[src/rtl/seq_detector_param_if.sv]
// Serial-stream bus for seq_detector_param: stream, pattern load, count clear and results.
// The master side drives the stream and control; the slave side is the detector.
interface seq_detector_param_if #(
    parameter int unsigned PAT_W = 8,
    parameter int unsigned CNT_W = 8,
    parameter int unsigned LEN_W = $clog2(PAT_W + 1)
);
    logic             in_valid;
    logic             in_bit;
    logic             overlap;
    logic             pat_load;
    logic [PAT_W-1:0] pat_in;
    logic [LEN_W-1:0] pat_len;
    logic             clear_count;
    logic             detected;
    logic [CNT_W-1:0] match_count;
    logic             seen;

    modport master (
        output in_valid, in_bit, overlap, pat_load, pat_in, pat_len, clear_count,
        input  detected, match_count, seen
    );

    modport slave (
        input  in_valid, in_bit, overlap, pat_load, pat_in, pat_len, clear_count,
        output detected, match_count, seen
    );
endinterface

[src/rtl/seq_detector_param.sv]
// Runtime-programmable serial bit-pattern detector with overlapping/non-overlapping
// match modes and a saturating match counter.
// Optional macro SEQ_DET_STICKY_EN: when defined, 'seen' is a sticky match flag;
// otherwise 'seen' is tied to 0 and no register is built.
module seq_detector_param #(
    parameter int unsigned       PAT_W       = 8,
    parameter logic [PAT_W-1:0]  DEFAULT_PAT = 8'b1011_0110,
    parameter int unsigned       CNT_W       = 8,
    parameter int unsigned       LEN_W       = $clog2(PAT_W + 1)
) (
    input logic                clk,
    input logic                rst,
    seq_detector_param_if.slave bus
);
    localparam logic [LEN_W-1:0] PatWL  = LEN_W'(PAT_W);
    localparam logic [CNT_W-1:0] CntMax = {CNT_W{1'b1}};

    logic [PAT_W-1:0] hist_q, hist_d, pat_q, pat_d;
    logic [LEN_W-1:0] fill_q, fill_d, len_q, len_d;
    logic [CNT_W-1:0] cnt_q, cnt_d;
    logic             det_q, det_d;

    logic [PAT_W-1:0] hist_n;
    logic [LEN_W-1:0] fill_n;
    logic [PAT_W-1:0] len_mask;
    logic             match;

    // Candidate shift/fill for an accepted bit and the masked pattern compare
    always_comb begin
        hist_n   = {hist_q[PAT_W-2:0], bus.in_bit};
        fill_n   = (fill_q >= PatWL) ? PatWL : fill_q + LEN_W'(1);
        len_mask = '0;
        for (int i = 0; i < PAT_W; i++) begin
            len_mask[i] = (i < int'(len_q));
        end
        match = bus.in_valid && !bus.pat_load && (fill_n >= len_q) &&
                (((hist_n ^ pat_q) & len_mask) == '0);
    end

    // Next-state for pattern registers, history, pulse and counter
    always_comb begin
        hist_d = hist_q;
        fill_d = fill_q;
        pat_d  = pat_q;
        len_d  = len_q;
        det_d  = 1'b0;
        cnt_d  = cnt_q;

        if (bus.pat_load) begin
            pat_d  = bus.pat_in;
            // Zero or oversized lengths fall back to the full register width
            len_d  = (bus.pat_len == '0 || bus.pat_len > PatWL) ? PatWL : bus.pat_len;
            hist_d = '0;
            fill_d = '0;
        end else if (bus.in_valid) begin
            det_d = match;
            if (match && !bus.overlap) begin
                hist_d = '0;
                fill_d = '0;
            end else begin
                hist_d = hist_n;
                fill_d = fill_n;
            end
        end

        // A match coinciding with a clear counts as the first match after it
        if (match) begin
            if (bus.clear_count) begin
                cnt_d = CNT_W'(1);
            end else if (cnt_q != CntMax) begin
                cnt_d = cnt_q + CNT_W'(1);
            end
        end else if (bus.clear_count) begin
            cnt_d = '0;
        end
    end

    // State registers with synchronous reset
    always_ff @(posedge clk) begin
        if (rst) begin
            hist_q <= '0;
            fill_q <= '0;
            pat_q  <= DEFAULT_PAT;
            len_q  <= PatWL;
            det_q  <= 1'b0;
            cnt_q  <= '0;
        end else begin
            hist_q <= hist_d;
            fill_q <= fill_d;
            pat_q  <= pat_d;
            len_q  <= len_d;
            det_q  <= det_d;
            cnt_q  <= cnt_d;
        end
    end

    assign bus.detected    = det_q;
    assign bus.match_count = cnt_q;

`ifdef SEQ_DET_STICKY_EN
    logic seen_q;

    // Sticky flag: set on any match, cleared by reset or clear_count (match wins)
    always_ff @(posedge clk) begin
        if (rst) begin
            seen_q <= 1'b0;
        end else if (match) begin
            seen_q <= 1'b1;
        end else if (bus.clear_count) begin
            seen_q <= 1'b0;
        end
    end

    assign bus.seen = seen_q;
`else
    assign bus.seen = 1'b0;
`endif

endmodule

[src/flat_wrapper.sv]
// flat-port wrapper written by rule: the top's interface ports become plain ports
module seq_detector_param_flat 
#(
    parameter int unsigned       PAT_W       = 8,
    parameter logic [PAT_W-1:0]  DEFAULT_PAT = 8'b1011_0110,
    parameter int unsigned       CNT_W       = 8,
    parameter int unsigned       LEN_W       = $clog2(PAT_W + 1)
)
  (clk, rst, bus_in_valid, bus_in_bit, bus_overlap, bus_pat_load, bus_pat_in, bus_pat_len, bus_clear_count, bus_detected, bus_match_count, bus_seen);
  seq_detector_param_if #(.PAT_W(PAT_W), .CNT_W(CNT_W), .LEN_W(LEN_W)) bus_i ();
  input logic clk;
  input logic rst;
  input wire logic [$bits(bus_i.in_valid)-1:0] bus_in_valid;
  input wire logic [$bits(bus_i.in_bit)-1:0] bus_in_bit;
  input wire logic [$bits(bus_i.overlap)-1:0] bus_overlap;
  input wire logic [$bits(bus_i.pat_load)-1:0] bus_pat_load;
  input wire logic [$bits(bus_i.pat_in)-1:0] bus_pat_in;
  input wire logic [$bits(bus_i.pat_len)-1:0] bus_pat_len;
  input wire logic [$bits(bus_i.clear_count)-1:0] bus_clear_count;
  output wire logic [$bits(bus_i.detected)-1:0] bus_detected;
  output wire logic [$bits(bus_i.match_count)-1:0] bus_match_count;
  output wire logic [$bits(bus_i.seen)-1:0] bus_seen;
  assign bus_i.in_valid = bus_in_valid;
  assign bus_i.in_bit = bus_in_bit;
  assign bus_i.overlap = bus_overlap;
  assign bus_i.pat_load = bus_pat_load;
  assign bus_i.pat_in = bus_pat_in;
  assign bus_i.pat_len = bus_pat_len;
  assign bus_i.clear_count = bus_clear_count;
  assign bus_detected = bus_i.detected;
  assign bus_match_count = bus_i.match_count;
  assign bus_seen = bus_i.seen;
  seq_detector_param #(.PAT_W(PAT_W), .DEFAULT_PAT(DEFAULT_PAT), .CNT_W(CNT_W), .LEN_W(LEN_W)) u_core (.clk(clk), .rst(rst), .bus(bus_i));
endmodule
[config.mk]
export PLATFORM = ihp-sg13g2
export DESIGN_NAME = seq_detector_param_flat
export DESIGN_NICKNAME = d
export VERILOG_FILES = /design/src/rtl/seq_detector_param_if.sv /design/src/rtl/seq_detector_param.sv /design/src/flat_wrapper.sv
export SDC_FILE = /design/constraint.sdc
export NUM_CORES = 1
export LEC_CHECK = 0
export BUFFER_PORTS_ARGS = -buffer_cell sg13g2_buf_2
export CAP_MARGIN = 10
export CORE_UTILIZATION = 58
export DETAILED_ROUTE_END_ITERATION = 8
export PLACE_DENSITY = 0.92
export SETUP_SLACK_MARGIN = 0.4
export SKIP_CTS_REPAIR_TIMING = 1
export SYNTH_ARGS = -nofsm -noshare
export SYNTH_HDL_FRONTEND = slang
export SYNTH_SLANG_ARGS = --single-unit
[constraint.sdc]
create_clock -name clk -period 2 [get_ports clk]
set_clock_uncertainty 0.15 [all_clocks]
set_input_delay 0.3 -clock clk [delete_from_list [all_inputs] [get_ports clk]]
set_output_delay 0.3 -clock clk [all_outputs]
set_load 0.005 [all_outputs]
==> summary.md, run 1 <==
| Metric | Value |
|---|---|
| Status | `completed` |
| Port Buffers | `27` |
| Fin. Hold Viols | `0` |
| Antenna viol nets, final | `0` |
| Initial antenna violation count | `0` |
| Hold path start | `bus_pat_in[3]` |
| Die area | `0.0127 mm²` |
| Metal4 Wirelength | `519 µm` |
| Worst path most repeated cell | `o21ai_1` |
| WP data required | `1.94 ns` |
| H-tree Lvls | `3` |
| Hpwl dp | `4.71 mm` |
| Share of layout cells above drive strength 1 | `0.166` |
| Final GP Congestion | `0.470` |
| Setup_tns | `0 ns` |
| RR Startpoint | `u_core.len_q[1]$_SDFFE_PP0P_` |
| Longest Clk Path Bufs | `2` |
| Max cap viols | `0` |
| Library cells used by synthesis | `31` |
| Final Cycle Share | `0.777` |
| Final net count | `316` |
| DR pass1 iterations | `4` |
| Initial DRC count | `222` |
| Reg2reg setup slack | `0.45 ns` |
| Synth Cell Area | `0.00348 mm²` |
| Ys Warns | `1` |
| Register bit total from synthesis | `32` |
| First-pass GRT wire length | `10.1 mm` |
| Leakage | `124 nW` |
| Post-synth top area share | `0.450` |
| Sequential-to-total area share from yosys stat | `0.450` |
| Worst Reg-to-Reg Cells | `9` |
| Die W | `113 µm` |
| Metal3 wire len | `2.33 mm` |
| Max-Slew Margin vs Limit | `0.903` |
| Worst EP arrival | `1.49 ns` |
| Slew Viols, Final | `0` |
| Most common cell in the netlist | `dfrbpq_1` |
| Final critical-path required period | `1.55 ns` |
| Area Overhead vs Synth | `19.5%` |
| Hold Crit Class | `input port to flip-flop` |
| Routed WL per cell | `21.9 µm` |
| WL Metal2 | `3.60 mm` |
| Pin count of the biggest net entering global routing | `9` |
| CTS Sinks | `32` |
| Synth Instances | `222` |
| Root Buffer | `buf_4` |
| Starting density of the core | `0.600` |
| Worst-path cell chain | `buf_2 > or2_1 > a21oi_1 > o21ai_1 > or3_2 > buf_4 > buf_1 > o21ai_1 > nand3_1` |
| Hold slack | `0.106 ns` |
| Syn avg cell area | `15.7 µm²` |
| Core ar. | `0.00581 mm²` |
| Pwr Density | `309 mW/mm²` |
| Worst skew pair latency | `0.22 ns` |
| Global Route Usage Sum | `0.0732` |
| Synth top area cells | `dfrbpq_1 45%, a21oi_1 6.0%, mux2_1 5.2%` |
| # rows | `20` |
| Worst setup SP type | `flip-flop` |
| Fill count | `273` |
| Leading area contributor after synthesis | `dfrbpq_1` |
| Via count | `1739` |
| DP Area | `0.00391 mm²` |
| Vias per inst | `5.89` |
| Worst VDD drop | `0.00231 V` |
| CTS tree | `built` |
| CP max stage cell | `dfrbpq_1` |
| Slew @ Worst Pin | `0.244 ns` |
| IO Pins | `29` |
| R2R Path End | `u_core.fill_q[1]$_SDFFE_PP0P_` |
| Worst hold path endpoint | `u_core.pat_q[3]$_SDFFE_PP0P_` |
| Grt ovf | `0` |
| Delay-heaviest family, CP | `simple AND/OR/NAND/NOR gates` |
| RSZ-0062 raised after global routing | `true` |
| Crit path kind | `flip-flop to flip-flop` |
| Vias in the first global route | `1699` |
| Worst hold path cell count | `3` |
| Max-fanout violation count | `0` |
| Setup violations, final | `0` |
| CTS buffer count | `9` |
| Max Clk Rate | `643 MHz` |
| Crit path capture type | `flip-flop` |
| Max incr delay on CP | `0.23 ns` |
| Final instance area | `0.00416 mm²` |
| Worst path bufs/invs | `3` |
| # Taps | `0` |
| Max Fanout on Critical Path | `7` |
| DRC Markers | `0` |
| Die Ht | `113 µm` |
| Clock slew at reported path FFs | `0.04 ns` |
| Diodes inserted | `0` |
| Main flop type after synthesis | `dfrbpq_1` |
| Final WL | `6.45 mm` |
| Post-synth top cells | `32 x dfrbpq_1, 23 x a21oi_1, 20 x o21ai_1` |
==> area by class of cell <==
type / count / area, µm² / share of cell area
clock buffers: 9 / 131 / 0.0314
repair buffers: 48 / 457 / 0.110
flip-flops and latches: 32 / 1570 / 0.377
tie cells: 33 / 240 / 0.0575
multi-input cells: 166 / 1730 / 0.415
inverters: 7 / 38.1 / 0.00915
==> worst max-delay path by stage <==
| stage | start | end | cells after the start |
|---|---|---|---|
| floorplan | u_core.len_q[1]$_SDFFE_PP0P_ | u_core.bus.match_count[5]$_SDFFE_PP0P_ | 7 |
| global placement | u_core.len_q[2]$_SDFFE_PP0P_ | u_core.fill_q[0]$_SDFFE_PP0P_ | 8 |
| detailed placement | u_core.len_q[2]$_SDFFE_PP0P_ | u_core.hist_q[2]$_SDFFE_PP0P_ | 8 |
| CTS | u_core.len_q[2]$_SDFFE_PP0P_ | u_core.hist_q[2]$_SDFFE_PP0P_ | 8 |
| global route | u_core.fill_q[1]$_SDFFE_PP0P_ | u_core.fill_q[1]$_SDFFE_PP0P_ | 7 |
| finish | u_core.len_q[1]$_SDFFE_PP0P_ | u_core.fill_q[1]$_SDFFE_PP0P_ | 9 |
==> power breakdown <==
part           switching [mW]  internal (mW)
logic                  0.0569         0.0473
registers             0.00801          0.870
clock network           0.140          0.164
==> cell usage in the layout, fill, tap and decap left out, drive strengths merged <==
master	instances
buf	57
a21oi	23
mux2	10
a221oi	3
nor3	8
and2	12
and3	2
xnor2	3
or2	10
or4	2
dfrbpq	32
a22oi	1
o21ai	20
nor2	9
inv	7
xor2	5
nand3	6
nor2b	5
tielo	1
nor4	4
tiehi	32
and4	5
nand4	2
nand2b	9
or3	5
nand3b	4
nand2	18
==> stage by stage <==
step                power (mW)  instances   util  setup slack, ns
floorplan                0.952        253      -            0.590
global placement         0.977        280  0.674            0.391
detailed placement       0.979        280  0.674            0.351
CTS                       1.28        289  0.696            0.341
global route              1.34        295  0.717            0.295
finish                    1.29        295  0.717            0.445
==> sequential cells by signal, indices dropped and copies added (netlist names) <==
| name | cells |
|---|---|
| u_core.bus.detected | 1 |
| u_core.bus.match_count | 8 |
| u_core.fill_q | 4 |
| u_core.hist_q | 7 |
| u_core.len_q | 4 |
| u_core.pat_q | 8 |
==> worst min-delay path, cell delays in order <==
cell     delay [ns]
buf_2          0.06
nand2_1        0.03
a21oi_1        0.05
==> cells by family (layout without fill, tap and decap cells) <==
| kind of cell | after synthesis | in the layout | share of synthesized area |
|---|---|---|---|
| AO/OA/AOI/OAI | 47 | 47 | 0.128 |
| XOR/XNOR | 8 | 8 | 0.0333 |
| buffers and inverters | 22 | 64 | 0.0542 |
| flip-flops | 32 | 32 | 0.450 |
| multiplexers | 10 | 10 | 0.0521 |
| other | 2 | 33 | 0.00417 |
| AND/OR/NAND/NOR | 101 | 101 | 0.279 |
==> per-layer routing <==
metal | vias up | part of all wire | track usage
Metal5 | - | 0 | 0
Metal4 | 0 | 0.080 | 0.00268
Metal1 | 911 | - | -
Metal3 | 81 | 0.36 | 0.0959
Metal2 | 747 | 0.56 | 0.209
(Power assumes the default switching activity.)
==> run 2, diff against run 1 <==
Settings changed: ABC_AREA from default to 1, CORE_UTILIZATION 58 to 51, PLACE_DENSITY 0.92 to 0.87.
Clock period 2 ns to 1.4 ns, I/O delays scaled along.
==> summary.md, run 2 <==
| Metric | Value |
|---|---|
| Most common cell in the netlist | `nand2_1` |
| RR Startpoint | `u_core.len_q[3]$_SDFFE_PP1P_` |
| Worst setup path end | `u_core.bus.detected$_SDFF_PP0_` |
| # rows | `20` |
| Hold Crit Class | `input port to flip-flop` |
| H-tree Lvls | `3` |
| Register bit total from synthesis | `32` |
| Worst VDD drop | `0.00607 V` |
| Vias per inst | `5.15` |
| Reg2reg setup slack | `0.05 ns` |
| Metal3 wire len | `2.36 mm` |
| Final critical-path required period | `1.35 ns` |
| Metal4 Wirelength | `231 µm` |
| Final instance area | `0.00408 mm²` |
| Setup WS pre-CTS | `0.0101 ns` |
| Max incr delay on CP | `0.20 ns` |
| Die Ht | `114 µm` |
| Grt ovf | `0` |
| R2R Path End | `u_core.bus.detected$_SDFF_PP0_` |
| DR pass1 iterations | `4` |
| Die area | `0.0131 mm²` |
| Port Buffers | `27` |
| CTS Sinks | `32` |
| Library cells used by synthesis | `22` |
| CTS tree | `built` |
| Worst Reg-to-Reg Cells | `10` |
| Leading area contributor after synthesis | `dfrbpq_1` |
| Core ar. | `0.00599 mm²` |
| Synth Cell Area | `0.00322 mm²` |
| Setup crit start | `u_core.len_q[3]$_SDFFE_PP1P_` |
| Post-synth top area share | `0.487` |
| DP Area | `0.00372 mm²` |
| Die W | `114 µm` |
| Slew @ Worst Pin | `0.180 ns` |
| Worst setup SP type | `flip-flop` |
| Final net count | `333` |
| Area Overhead vs Synth | `26.8%` |
| CP max stage cell | `dfrbpq_2` |
| WL Metal2 | `3.34 mm` |
| Routed WL per cell | `18.7 µm` |
| Worst skew pair latency | `0.22 ns` |
| Max-fanout violation count | `0` |
| Final GP Congestion | `0.496` |
| Vias in the first global route | `1582` |
| Crit path capture type | `flip-flop` |
| IO Pins | `29` |
| Final Non-Filler Cells | `318` |
| Syn avg cell area | `14.2 µm²` |
| Delay-heaviest family, CP | `simple AND/OR/NAND/NOR gates` |
| Final worst slack | `0.0515 ns` |
| Diodes inserted | `0` |
| Max Clk Rate | `742 MHz` |
| DRC Markers | `0` |
| Longest Clk Path Bufs | `2` |
| Share of layout cells above drive strength 1 | `0.230` |
| Stages on the worst setup path | `10` |
| Via count | `1637` |
| Sequential-to-total area share from yosys stat | `0.487` |
| Leakage | `137 nW` |
| Final WL | `5.93 mm` |
| Most common cell after layout, fill and taps aside | `nand2_1` |
| Ys Warns | `1` |
| Worst path bufs/invs | `1` |
| Max cap viols | `0` |
| Area occupied by multi-input gates | `0.00146 mm²` |
| Placed insts | `288` |
| Main flop type after synthesis | `dfrbpq_1` |
| Setup violations, final | `0` |
| WP data required | `1.31 ns` |
| Slew Viols, Final | `0` |
| Fill count | `307` |
| Antenna viol nets, final | `0` |
| RSZ-0062 raised after global routing | `true` |
| Synth top area cells | `dfrbpq_1 49%, nand2_1 10%, nand3_1 8.2%` |
| Global Route Usage Sum | `0.0653` |
| Fin. Hold Viols | `0` |
| Worst EP arrival | `1.26 ns` |
| Post-synth top cells | `46 x nand2_1, 32 x dfrbpq_1, 30 x inv_1` |
| CTS buffer count | `9` |
| Sequential cell area | `0.00158 mm²` |
| Starting density of the core | `0.538` |
| Tot Pwr | `1.89 mW` |
| Pin count of the biggest net entering global routing | `9` |
| Clock slew at reported path FFs | `0.04 ns` |
| Worst path most repeated cell | `nand2_2` |
| Pwr Density | `463 mW/mm²` |
| Final Cycle Share | `0.963` |
| Hpwl dp | `4.60 mm` |
| Worst-path cell chain | `nor2_2 > nand2_1 > nand2_1 > nand2_2 > nor2b_2 > nand2_2 > nor2_2 > nand2_2 > buf_1 > nor4_1` |
| Crit path kind | `flip-flop to flip-flop` |
| # Taps | `0` |
| Initial antenna violation count | `0` |
| Max Fanout on Critical Path | `5` |
| Root Buffer | `buf_4` |
| First-pass GRT wire length | `9.30 mm` |
| Synth Instances | `227` |
| Initial DRC count | `89` |
| Max-Slew Margin vs Limit | `0.928` |
| Most frequent cells in the layout | `39 x nand2_1, 32 x tiehi, 29 x nand3_1` |
| Status | `completed` |
## run 2: cell types whose count changed after synthesis, moves of 6 or more
cell      delta
nand2_1     +28
inv_1       +23
nand3_1     +23
and2_1      -12
mux2_1      -10
o21ai_1     -10
or2_1        -9
nand2b_1     -7
a22oi_1      +6
nand2_2      +6
nor3_1       -6
## run 2: worst min-delay path by stage
| stage | start | to | slack (ns) | cells past startpoint |
|---|---|---|---|---|
| finish | bus_pat_in[5] | u_core.pat_q[5]$_SDFFE_PP1P_ | 0.01 | 3 |
| global route | rst | u_core.bus.match_count[3]$_SDFFE_PP0P_ | 0.001 | 2 |
| CTS | bus_pat_load | u_core.bus.detected$_SDFF_PP0_ | -0.01 | 2 |
| detailed placement | u_core.pat_q[6]$_SDFFE_PP0P_ | u_core.pat_q[6]$_SDFFE_PP0P_ | 0.15 | 2 |
| global placement | u_core.bus.match_count[7]$_SDFFE_PP0P_ | u_core.bus.match_count[7]$_SDFFE_PP0P_ | 0.14 | 2 |
| floorplan | rst | u_core.bus.match_count[0]$_SDFFE_PP0P_ | 0.11 | 1 |
## run 2: metrics by stage
step | setup TNS, ns | hold WS (ns) | utilization
2_1_floorplan | 0 | 0.113 | -
3_3_place_gp | 0 | 0.142 | 0.622
3_5_place_dp | 0 | 0.149 | 0.622
4_1_cts | -0.00400 | -0.0124 | 0.651
5_1_grt | -0.243 | 0.00127 | 0.682
6_report | 0 | 0.0106 | 0.682
## run 2: where the power goes
part / switching, mW / internal [mW]
clock network: 0.224 / 0.283
logic: 0.0742 / 0.0513
registers: 0.0126 / 1.25
total: 0.311 / 1.58
## run 2: routing by layer
layer	GRT usage	share of wire
Metal2	0.173	0.56
Metal3	0.0954	0.40
Metal4	0.00221	0.039
Metal5	0	0
## run 2: worst register-to-register path: stages (launching register included)
cell,delay (ns)
dfrbpq_2,0.20
nor2_2,0.14
nand2_1,0.08
nand2_1,0.06
nand2_2,0.05
nor2b_2,0.06
nand2_2,0.06
nor2_2,0.08
nand2_2,0.10
buf_1,0.09
nor4_1,0.14
## run 2: kinds of logic (layout without fill, tap and decap cells)
family,after synthesis,count (layout),share of synthesized area
xor+xnor,11,11,0.0496
other cells,2,33,0.00451
buf+inv,36,96,0.0665
compound gates,36,36,0.105
flops,32,32,0.487
simple gates,110,110,0.287
## run 2: area by class of cell
type / count / share of cell area
Clock buffer: 15 / 0.0427
Inverter: 31 / 0.0440
Multi-Input combinational cell: 157 / 0.359
Sequential cell: 32 / 0.387
Tie cell: 33 / 0.0587
Timing Repair Buffer: 50 / 0.109
==> run 3, diff against run 2 <==
Settings changed: CORE_MARGIN from default to 25.
==> summary.md, run 3 (synthesized netlist as in run 2, its figures left out) <==
| Metric | Value |
|---|---|
| Antenna viol nets, final | `0` |
| Fill count | `298` |
| Worst setup SP type | `flip-flop` |
| Final GP Congestion | `0.469` |
| Hpwl dp | `4.82 mm` |
| Status | `completed` |
| Clock Power Share | `0.269` |
| Reg power frac | `0.663` |
| Final core utilization | `0.686` |
| Crit path capture type | `flip-flop` |
| Final critical-path required period | `1.35 ns` |
| Initial antenna violation count | `0` |
| Area Overhead vs Synth | `26.7%` |
| DR pass1 iterations | `5` |
| Core ar. | `0.00595 mm²` |
| Hold Crit Class | `input port to flip-flop` |
| Metal4 Wirelength | `156 µm` |
| Die Ht | `129 µm` |
| Fin. Hold Viols | `0` |
| First-pass GRT wire length | `9.50 mm` |
| Final Cycle Share | `0.963` |
| Most frequent cells in the layout | `43 x nand2_1, 32 x tiehi, 30 x inv_1` |
| Longest Clk Path Bufs | `2` |
| Starting density of the core | `0.541` |
| Max-Slew Margin vs Limit | `0.929` |
| Internal Dissipation | `1.59 mW` |
| DP Area | `0.00373 mm²` |
| Final WL | `6.18 mm` |
| WP data required | `1.34 ns` |
| Final worst slack | `0.0516 ns` |
| Slew Viols, Final | `0` |
| # rows | `20` |
| Combinational power share | `0.068` |
| Worst EP arrival | `1.29 ns` |
| Slew @ Worst Pin | `0.178 ns` |
| Pin count of the biggest net entering global routing | `9` |
| Clock slew at reported path FFs | `0.04 ns` |
| CTS tree | `built` |
| Global Route Usage Sum | `0.0524` |
| Setup violations, final | `0` |
| Routed WL per cell | `19.4 µm` |
| Via count | `1620` |
| Grt ovf | `0` |
| Final Non-Filler Cells | `319` |
| Die area | `0.0168 mm²` |
| Pwr Density | `466 mW/mm²` |
| Max-fanout violation count | `0` |
| Sequential cell area | `0.00158 mm²` |
| Share of layout cells above drive strength 1 | `0.207` |
| CTS buffer count | `9` |
| CTS Sinks | `32` |
| Leakage | `135 nW` |
| Crit path kind | `flip-flop to flip-flop` |
| Final instance area | `0.00408 mm²` |
| Worst skew pair latency | `0.22 ns` |
| Vias per inst | `5.08` |
| Sw Ratio | `0.162` |
| RSZ-0062 raised after global routing | `true` |
| Switching pwr | `0.309 mW` |
| Port Buffers | `27` |
| Area occupied by multi-input gates | `0.00144 mm²` |
| Max cap viols | `0` |
| Root Buffer | `buf_4` |
| IO Pins | `29` |
| Max Fanout on Critical Path | `8` |
| Final net count | `333` |
| Worst VDD drop | `0.00609 V` |
| Max Clk Rate | `742 MHz` |
| H-tree Lvls | `3` |
| Initial DRC count | `82` |
| Placed insts | `289` |
| Setup WS pre-CTS | `0.0178 ns` |
| Diodes inserted | `0` |
| # Taps | `0` |
| Die W | `129 µm` |
| Most common cell after layout, fill and taps aside | `nand2_1` |
| Vias in the first global route | `1608` |
| DRC Markers | `0` |
| WL Metal2 | `3.63 mm` |
| Metal3 wire len | `2.40 mm` |
run 3: changes by cell type in the layout (fill, tap and decap cells not counted), sizes merged:
cell	change
dlygate4sd3	+2
buf	-1
run 3: final timing paths:
check | startpoint | slack [ns] | depth (start not counted) | endpoint
worst max-delay path | u_core.len_q[3]$_SDFFE_PP1P_ | 0.05 | 11 | u_core.hist_q[1]$_SDFFE_PP0P_
worst min-delay path | rst | 0.01 | 2 | u_core.bus.match_count[1]$_SDFFE_PP0P_
worst max register to register | u_core.len_q[3]$_SDFFE_PP1P_ | 0.05 | 11 | u_core.hist_q[1]$_SDFFE_PP0P_
worst min register to register | u_core.bus.match_count[7]$_SDFFE_PP0P_ | 0.16 | 2 | u_core.bus.match_count[7]$_SDFFE_PP0P_
run 3: worst max-delay path, cell delays in order (launching register included):
cell and delay, ns:
dfrbpq_2 0.21, nor2_2 0.11, nand2_1 0.07, nand2_1 0.05
nand2_1 0.07, nor2b_2 0.07, nand2_2 0.05, nor2_2 0.08
nand3_1 0.12, buf_4 0.12, nand3_1 0.04, a21oi_1 0.08
run 3: stage by stage:
step	TNS [ns]	hold WS [ns]	total power [mW]
floorplan	0	0.113	1.34
global placement	0	0.143	1.38
detailed placement	0	0.147	1.39
CTS	-0.0129	-0.00177	1.90
global route	-0.319	-0.00166	1.97
finish	0	0.0103	1.90
run 3: power by group through the flow:
stage | logic [mW] | registers, mW | clock network (mW)
after floorplan | 0.0759 | 1.27 | 0
after global placement | 0.112 | 1.27 | 0
after detailed placement | 0.115 | 1.27 | 0
after CTS | 0.116 | 1.26 | 0.527
after global routing | 0.145 | 1.26 | 0.567
final | 0.129 | 1.26 | 0.512
run 3: cell type report:
class	count	area share
clock buffers	16	0.0445
tie cells	33	0.0587
inverters	31	0.0427
multi-input cells	157	0.353
repair buffers	50	0.114
flip-flops and latches	32	0.388
run 3: routing by layer:
metal,share of wire,global-route usage
Metal2,0.59,0.144
Metal3,0.39,0.0739
Metal4,0.025,0
Metal5,0,0
